--- config.mk ---
export PLATFORM = asap7
export DESIGN_NAME = muldiv_unit
export DESIGN_NICKNAME = d
export VERILOG_FILES = /design/src/rtl/muldiv_unit.sv
export SDC_FILE = /design/constraint.sdc
export NUM_CORES = 1
export LEC_CHECK = 0
export ABC_AREA = 1
export BUFFER_PORTS_ARGS = -buffer_cell BUFx2_ASAP7_75t_R
export CORE_MARGIN = 1
export CORE_UTILIZATION = 40
export CORNER = BC
export DETAILED_ROUTE_END_ITERATION = 10
export GPL_ROUTABILITY_DRIVEN = 0
export HOLD_SLACK_MARGIN = 3.0
export PLACE_DENSITY_LB_ADDON = 0.2
export SLEW_MARGIN = 0
export SYNTH_ARGS = -nofsm -noshare
export SYNTH_HDL_FRONTEND = slang
export SYNTH_SLANG_ARGS = --single-unit
--- constraint.sdc ---
# times in ps, capacitances in fF
create_clock -name clk -period 350 [get_ports clk]
set_input_delay 17.5 -clock clk [delete_from_list [all_inputs] [get_ports clk]]
set_output_delay 17.5 -clock clk [all_outputs]
set_load 2 [all_outputs]
--- src/rtl/muldiv_unit.sv ---
// rtl/muldiv_unit.sv - iterative RV32M multiply/divide unit for the execute stage

module muldiv_unit #(
  parameter int XLEN = 32
) (
  input  logic            clk,
  input  logic            reset,
  input  logic            start,
  input  logic [2:0]      op,
  input  logic [XLEN-1:0] in_a,
  input  logic [XLEN-1:0] in_b,
  input  logic            flush,
  output logic            ready,
  output logic            busy,
  output logic            done,
  output logic [XLEN-1:0] result
);

  typedef enum logic [1:0] {S_IDLE, S_CALC, S_DONE} state_t;

  localparam logic [2:0] OP_MUL    = 3'b000;
  localparam logic [2:0] OP_MULH   = 3'b001;
  localparam logic [2:0] OP_MULHSU = 3'b010;
  localparam logic [2:0] OP_DIV    = 3'b100;
  localparam logic [2:0] OP_REM    = 3'b110;

  state_t            state_q, state_d;
  logic [2:0]        op_q, op_d;
  logic [4:0]        cnt_q, cnt_d;
  logic [2*XLEN-1:0] acc_q, acc_d;     // multiply: {partial product, remaining multiplier}
  logic [XLEN-1:0]   rem_q, rem_d;     // divide: partial remainder
  logic [XLEN-1:0]   quo_q, quo_d;     // divide: dividend shifting out, quotient shifting in
  logic [XLEN-1:0]   b_q, b_d;         // multiplicand / divisor magnitude
  logic              neg_q, neg_d;     // negate the magnitude result at the end
  logic              done_q, done_d;
  logic [XLEN-1:0]   result_q, result_d;

  // Operand preparation on the accept cycle
  logic              a_signed, b_signed, sa, sb;
  logic [XLEN-1:0]   a_mag, b_mag;
  logic              div_zero, div_ovf;
  logic [XLEN-1:0]   special_res;

  assign a_signed = (op == OP_MULH) || (op == OP_MULHSU) || (op == OP_DIV) || (op == OP_REM);
  assign b_signed = (op == OP_MULH) || (op == OP_DIV) || (op == OP_REM);
  assign sa       = a_signed & in_a[XLEN-1];
  assign sb       = b_signed & in_b[XLEN-1];
  assign a_mag    = sa ? -in_a : in_a;
  assign b_mag    = sb ? -in_b : in_b;
  assign div_zero = op[2] && (in_b == '0);
  assign div_ovf  = ((op == OP_DIV) || (op == OP_REM)) &&
                    (in_a == {1'b1, {(XLEN-1){1'b0}}}) && (in_b == {XLEN{1'b1}});
  // REM/REMU have op[1] set; divide-by-zero returns the dividend, overflow returns zero
  assign special_res = op[1] ? (div_zero ? in_a : '0)
                             : (div_zero ? {XLEN{1'b1}} : {1'b1, {(XLEN-1){1'b0}}});

  // One radix-2 step of each datapath
  logic [XLEN:0]     mul_sum;
  logic [2*XLEN-1:0] mul_nx;
  logic [XLEN:0]     rem_sh, rem_diff;
  logic              q_bit;
  logic [XLEN-1:0]   rem_nx, quo_nx;

  assign mul_sum  = {1'b0, acc_q[2*XLEN-1:XLEN]} + {1'b0, (acc_q[0] ? b_q : {XLEN{1'b0}})};
  assign mul_nx   = {mul_sum, acc_q[XLEN-1:1]};
  assign rem_sh   = {rem_q, quo_q[XLEN-1]};
  assign rem_diff = rem_sh - {1'b0, b_q};
  assign q_bit    = ~rem_diff[XLEN];
  assign rem_nx   = q_bit ? rem_diff[XLEN-1:0] : rem_sh[XLEN-1:0];
  assign quo_nx   = {quo_q[XLEN-2:0], q_bit};

  // Sign fix and word select, applied to the final iteration's values
  logic [2*XLEN-1:0] prod_fix;
  logic [XLEN-1:0]   quo_fix, rem_fix, final_res;

  assign prod_fix  = neg_q ? -mul_nx : mul_nx;
  assign quo_fix   = neg_q ? -quo_nx : quo_nx;
  assign rem_fix   = neg_q ? -rem_nx : rem_nx;
  assign final_res = op_q[2] ? (op_q[1] ? rem_fix : quo_fix)
                             : ((op_q == OP_MUL) ? prod_fix[XLEN-1:0] : prod_fix[2*XLEN-1:XLEN]);

  // Next-state logic: accept, iterate, finish; flush always returns to idle
  always_comb begin
    state_d  = state_q;
    op_d     = op_q;
    cnt_d    = cnt_q;
    acc_d    = acc_q;
    rem_d    = rem_q;
    quo_d    = quo_q;
    b_d      = b_q;
    neg_d    = neg_q;
    done_d   = 1'b0;
    result_d = result_q;
    case (state_q)
      S_IDLE: begin
        if (start && !flush) begin
          op_d  = op;
          b_d   = b_mag;
          neg_d = (op[2] && op[1]) ? sa : (sa ^ sb);
          cnt_d = '0;
          acc_d = {{XLEN{1'b0}}, a_mag};
          rem_d = '0;
          quo_d = a_mag;
          if (div_zero || div_ovf) begin
            state_d  = S_DONE;
            done_d   = 1'b1;
            result_d = special_res;
          end else begin
            state_d = S_CALC;
          end
        end
      end
      S_CALC: begin
        if (flush) begin
          state_d = S_IDLE;
        end else begin
          acc_d = mul_nx;
          rem_d = rem_nx;
          quo_d = quo_nx;
          cnt_d = cnt_q + 5'd1;
          if (cnt_q == 5'(XLEN-1)) begin
            state_d  = S_DONE;
            done_d   = 1'b1;
            result_d = final_res;
          end
        end
      end
      S_DONE: begin
        state_d = S_IDLE;
      end
      default: begin
        state_d = S_IDLE;
      end
    endcase
  end

  // State register with synchronous reset
  always_ff @(posedge clk) begin
    if (reset) begin
      state_q  <= S_IDLE;
      op_q     <= '0;
      cnt_q    <= '0;
      acc_q    <= '0;
      rem_q    <= '0;
      quo_q    <= '0;
      b_q      <= '0;
      neg_q    <= 1'b0;
      done_q   <= 1'b0;
      result_q <= '0;
    end else begin
      state_q  <= state_d;
      op_q     <= op_d;
      cnt_q    <= cnt_d;
      acc_q    <= acc_d;
      rem_q    <= rem_d;
      quo_q    <= quo_d;
      b_q      <= b_d;
      neg_q    <= neg_d;
      done_q   <= done_d;
      result_q <= result_d;
    end
  end

  assign ready  = (state_q == S_IDLE);
  assign busy   = (state_q != S_IDLE);
  assign done   = done_q;
  assign result = result_q;

endmodule

==> reports/summary.txt, run 1 <==
N_diodes: 0
Initial Util: 40.21%
Clk buf depth: 3
Power density cells: 7286 nW/um2
Final Hold Viols: 0
Final setup fails: 31
Placed cells: 4144
Worst Skew: 6.719 ps
RSZ-0062 raised after global routing: yes
Slew @ Worst Pin: 272.4 ps
Setup ws final: -51.58 ps
Max Freq: 2490 MHz
Int Pwr: 0.002032 W
Most frequent cell after synthesis: INVx1
Synth Instances: 3285
Combinational Power Share: 44.6%
Critical path origin: b_q[5]
Vias: 31653
Largest net degree at the start of global routing: 85
Min Clock Period, post-route: 401.6 ps
Crit end category: flip-flop
Crit path DAT: 454 ps
Final routed DRC violation total: 0
Die Ht: 32.10 um
Relative slew slack: 14.87%
Leak: 346.6 nW
DR vias/cell: 7.290
Dpl cell area: 424.2 um2
Hpwl dp: 9101 um
Global route overflow: 0
FF-to-FF setup slack: -52 ps
Outcome: complete, but fails checks
DRT iter0 DRCs: 468
Crit path required time: 403 ps
Clk sinks: 204
Mapped Nets: 3358
Seq pwr share: 30.7%
Fin crit share: 114.7%
Hold Path End: acc_q[15]
Post-route cell area: 445.2 um2
Number of global-route vias before repair: 27947
Placement Setup Slack: -41.53 ps
Worst setup path class: reg -> reg
Hold/Removal Path Class: in -> reg
Total track usage: 12.77%
Die Wd: 32.10 um
Post-synthesis adder-cell area fraction: 0.1126%
Synth top area share: 16.41%
Post-synth ARST share: 0%
I/O Buffers: 105
CP max FO: 15
# nets final: 4131
Share of cells above drive strength 1: 42.22%
CTS tree: done
Psw: 0.001212 W
First-pass GRT wire length: 16380 um
Wire length per cell: 2.580 um
Routed wire length: 11200 um
R2r endpoint: result[19]
TNS Setup: -1158 ps
FP Rows: 111
H-Tree Depth: 1
M4 WL: 905 um
Total CTS buffers: 15
Compound-cell area share of the yosys netlist: 34.14%
Core area: 901.4 um2
Final cell count without fillers: 4342
Post-layout util: 49.38%
Slew Limit Fails: 0
Peak supply drop: 0.003742 V
Io pins: 106
Pre-antenna DRT Iters: 4
Post-synthesis simple-gate area fraction: 31.15%
HP Start: in_a[15]
WHS Path Cells: 5
#FFs+latches synth: 204
Avg Synthesized Cell Area: 0.1104 um2
Ys flop type: DFFHQNx1
R2R depth: 21
Area Overhead vs Synth: 22.80%
Die ar.: 1031 um2
Post-synth top area cell: DFFHQNx1
Unique masters post-synth: 51
Clock share of power: 24.7%
Xor and xnor area share after synthesis: 8.969%
Worst r2r src: b_q[5]
Main area contributors after synthesis: DFFHQNx1 (16%), AOI21x1 (9.7%), OAI21x1 (8.0%), NOR2x1 (7.8%), NAND2x1 (7.6%)
Routed M3 length: 5709 um
Startpoint types: flip-flop
Post-synthesis cell area: 362.5 um2
Routed M2 length: 4372 um
CTS clk-pin slew, worst paths: 18 ps
Clock latency on the worst-skew pair: 66 ps
Max-cap violation count: 0
Failing checks: negative setup slack
Top post-synthesis cells by count: INVx1 (396), NOR2x1 (324), NAND2x1 (316)
Largest family of logic cells by synthesized area: compound AO/OA/AOI/OAI gates
Yosys warns: 1
Final antenna-violating net count: 0
Sw Ratio: 37.36%
Root buf cell: BUFx8
Uppermost routed layer: M5
Seq/Total Area, Yosys: 16.41%
-- final cells by class --
class / instances / area (um2)
Fill cell: 5061 / 456.3
Multi-Input combinational cell: 2485 / 270.7
Timing Repair Buffer: 927 / 81.71
Sequential cell: 204 / 59.60
Inverter: 425 / 19.23
Tap cell: 278 / 8.106
Clock buffer: 19 / 5.190
Clock inverter: 4 / 0.6269
-- sequential cells by signal, summed over array words and instances, names as in the netlist --
register,flops
acc_q,64
result,32
done,1
state_q,2
cnt_q,5
op_q,3
quo_q,32
b_q,32
rem_q,32
neg_q,1
-- routing by layer --
layer / vias up / track usage (%)
M1: 12375 / -
M2: 17575 / 30.27
M3: 1524 / 27.74
M4: 179 / 1.836
M5: 0 / 1.537
M6: 0 / 0
M7: - / 0
-- placed cells by master (no fill, tap or decap), types with 20 or more instances in the layout --
cell / instances
DFFHQNx1: 196
NAND3x1: 44
OR3x1: 25
NAND2x2: 38
AND3x1: 85
BUFx3: 619
BUFx6f: 54
OA21x2: 178
XOR2x2: 151
AOI21x1: 301
NOR2x2: 52
NAND2x1: 311
OAI21x1: 248
INVx2: 31
OR4x1: 20
BUFx2: 248
AO22x1: 33
AO21x1: 254
INVx1: 388
NOR2x1: 315
AND2x2: 211
AND4x1: 20
XNOR2x2: 43
AOI221x1: 35
-- kinds of logic after synthesis --
kind of cell    count (synthesis)
compound gates               1108
xor+xnor                      202
fa+ha+maj                       2
buf+inv                       596
flops                         204
simple gates                 1173
-- per-stage QoR --
step,hold slack [ps],power (W)
after floorplan,23.07,0.002045
final,4.605,0.003244
after CTS,3.052,0.003229
after detailed placement,40.71,0.002397
after global routing,4.471,0.003323
after global placement,40.81,0.002396
-- repair_timing --
action / CTS / global route
setup buffers: 21 / 12
gates cloned: 2 / 0
setup endpoints to repair: 31 / 31
pin swaps: 54 / 30
hold endpoints to repair: 136 / 0
hold buffers: 143 / 0
resized for setup: 22 / 12
-- worst max path at each step --
stage / endpoint / slack (ps) / cells past startpoint
2_1_floorplan: result[26] / -37 / 23
3_3_place_gp: result[19] / -38 / 19
3_5_place_dp: result[25] / -42 / 24
4_1_cts: result[29] / -40 / 23
5_1_grt: result[23] / -61 / 23
6_report: result[19] / -52 / 21
-- power by group through the flow --
stage / Sequential (W) / Combinational (W) / Clock, W
final: 0.000996 / 0.00145 / 0.000802
after global placement: 0.00102 / 0.00137 / 0
after global routing: 0.000997 / 0.00150 / 0.000831
after floorplan: 0.00101 / 0.00103 / 0
after CTS: 0.000996 / 0.00143 / 0.000803
after detailed placement: 0.00102 / 0.00138 / 0
-- critical path: stages (launching register included) --
cell and delay, ps:
DFFHQNx2 53, BUFx6f 19, XOR2x2 25, NOR2x1 12
NAND2x1 14, OAI21x1 11, NAND2x1 11, AOI21x1 13
OAI21x1 27, BUFx6f 21, BUFx16f 18, AOI21x1 12
NOR2x1 13, NOR2x1 11, NAND2x1 13, OAI21x1 13
NAND2x2 25, AO21x2 20, OAI21x1 9, AOI21x1 17
OAI21x1 12, AOI21x1 10
Note: power is estimated with default switching activity, not from simulation.
==> run 2: changes to the inputs <==
- clock period: 350 -> 410 ps (I/O delays scaled with it)
==> run 2 against run 1 <==
  * The run now ends clean
  * Clock power down 9.6%
  * First-iteration DRC count up 16%
  * Cell area decreased by 8.5%
  * Final cell count is 9.5% lower
  * Wire length fell by 1.6%
  * Count of clock-buffer cells in the layout is 3 higher
  * Clock skew increased by 3.9 ps
  * Die area did not move
  * Core utilization down 4.2 points
  * Combinational power down 23%
  * Highest routed layer is now M6
==> reports/summary.txt, run 2 (same netlist as run 1, synthesis figures left out) <==
DRT iter0 DRCs: 545
Most frequent cell on the critical path: OAI21x1
Leak: 296.2 nW
Clock latency on the worst-skew pair: 70 ps
Die ar.: 1031 um2
CTS tree: done
Worst Skew: 10.61 ps
GR peak layer: M2
CP max stage cell: DFFHQNx1
Top delay family on crit path: compound AO/OA/AOI/OAI gates
Power density cells: 6601 nW/um2
Final antenna-violating net count: 0
RSZ-0062 raised after global routing: yes
Share of cells above drive strength 1: 35.92%
Commonest non-fill, non-tap cells in the layout: INVx1 (388), NOR2x1 (310), NAND2x1 (305)
Crit end category: flip-flop
Die Wd: 32.10 um
Clk buf depth: 3
Slowest stage delay, CP: 42 ps
H-Tree Depth: 1
Commonest non-fill, non-tap cell in the layout: INVx1
Register area: 59.57 um2
DR vias/cell: 7.731
Slew Limit Fails: 0
Hold/Removal Path Class: in -> reg
# nets final: 3714
M4 WL: 1073 um
Startpoint types: flip-flop
Die Ht: 32.10 um
Routed M3 length: 5190 um
Max-cap violation count: 0
Total CTS buffers: 15
Final Hold Viols: 0
Hold_ws: 5.069 ps
M4 global-route usage: 2.950%
N_diodes: 0
Global route overflow: 0
Number of global-route vias before repair: 25704
CTS clk-pin slew, worst paths: 15 ps
Fin crit share: 99.88%
Routed M2 length: 4584 um
Routed wire length: 11030 um
Max reg flops: 64
Area of the multi-input gates: 271.3 um2
Min Clock Period, post-route: 409.5 ps
FP Rows: 111
Crit path required time: 463 ps
WP buf/inv: 5
Placed cells: 3691
Hpwl dp: 8757 um
Pre-antenna DRT Iters: 4
Slew @ Worst Pin: 250.1 ps
First-pass GRT wire length: 15700 um
CP max FO: 8
I/O Buffers: 105
Pwr Total: 0.002689 W
Final cell count without fillers: 3928
Outcome: finished clean
Largest net degree at the start of global routing: 77
Core area: 901.4 um2
Post-layout util: 45.20%
M2 Use GR: 31.29%
Wire length per cell: 2.807 um
Root buf cell: BUFx8
Max Freq: 2442 MHz
Relative slew slack: 21.84%
CP Cell Sequence: INVx2, NOR2x2, FAx1, INVx1, NOR2x1, OAI21x1, OAI21x1, NAND2x1, AOI21x1, OAI21x1, BUFx3, BUFx6f, BUFx3, AOI21x1, NOR2x1, NAND2x1, NOR2x1, NAND2x1, OAI21x1, NAND3x1, NAND3x1, AOI21x1, OAI21x1, AOI21x1
Final setup fails: 0
Area Overhead vs Synth: 12.40%
Total track usage: 12.32%
Crit path DAT: 463 ps
Final routed DRC violation total: 0
M3 usage: 24.30%
Worst setup path class: reg -> reg
Vias: 30368
Initial Util: 40.21%
Top reg by flops: acc_q
Peak supply drop: 0.003188 V
Fillers: 4975
Clk sinks: 204
Io pins: 106
==> run 2: cell types whose count changed in the layout (fill, tap and decap cells not counted), moves of 5 or more <==
cell,change
NAND2x2,+7
NAND2x1,-6
NOR2x2,+5
BUFx3,-390
BUFx6f,-25
NOR2x1,-5
==> run 2: worst register-to-register path: stages, from the launching register on <==
cell and delay (ps):
DFFHQNx1 42, INVx2 13, NOR2x2 11, FAx1 24, INVx1 15, NOR2x1 11
OAI21x1 12, OAI21x1 17, NAND2x1 10, AOI21x1 18, OAI21x1 19, BUFx3 21
BUFx6f 15, BUFx3 18, AOI21x1 12, NOR2x1 13, NAND2x1 17, NOR2x1 12
NAND2x1 10, OAI21x1 15, NAND3x1 23, NAND3x1 13, AOI21x1 13, OAI21x1 11
AOI21x1 11
==> run 2: final cells by class <==
| type | count | share of cell area [%] |
|---|---|---|
| flip-flops and latches | 204 | 14.62 |
| clock inverters | 4 | 0.09661 |
| well taps | 278 | 1.990 |
| inverters | 425 | 4.731 |
| repair buffers | 509 | 10.58 |
| clock buffers | 22 | 1.410 |
| multi-input cells | 2486 | 66.57 |
==> run 2: power breakdown <==
group	switching (W)	internal (W)	total, W	leakage, nW
combinational	0.000639	0.000476	0.00111	257
clock	0.000328	0.000396	0.000725	5.94
sequential	0.0000487	0.000801	0.000850	33.6
==> run 2: path summary, 6_finish.rpt <==
path | end | depth (start not counted) | slack (ps) | from
worst max-delay path | result[23] | 24 | 0.5 | quo_q[31]
worst min-delay path | quo_q[14] | 5 | 5 | in_a[14]
worst max register to register | result[23] | 24 | 0.5 | quo_q[31]
worst min register to register | done | 1 | 40 | state_q[1]
==> run 2: timing repair <==
item / CTS / global route
setup endpoints to repair: 0 / 23
setup buffers: 0 / 65
hold buffers: 141 / 0
hold endpoints to repair: 128 / 0
resized for setup: 0 / 60
==> run 2: through the flow <==
step	setup TNS [ps]	setup WS [ps]	instance area, um2
finish	0	0.4920	407.5
CTS	0	0.3761	398.8
global placement	0	5.778	382.4
floorplan	0	16.25	362.5
detailed placement	0	3.434	382.4
global route	-96.43	-9.904	407.5
==> run 2: routing by layer <==
layer / part of all wire [%] / vias to the layer above
M1: - / 11548
M2: 42 / 16988
M3: 47 / 1700
M4: 9.7 / 128
M7: 0 / -
M6: 0.17 / 0
M5: 1.4 / 4
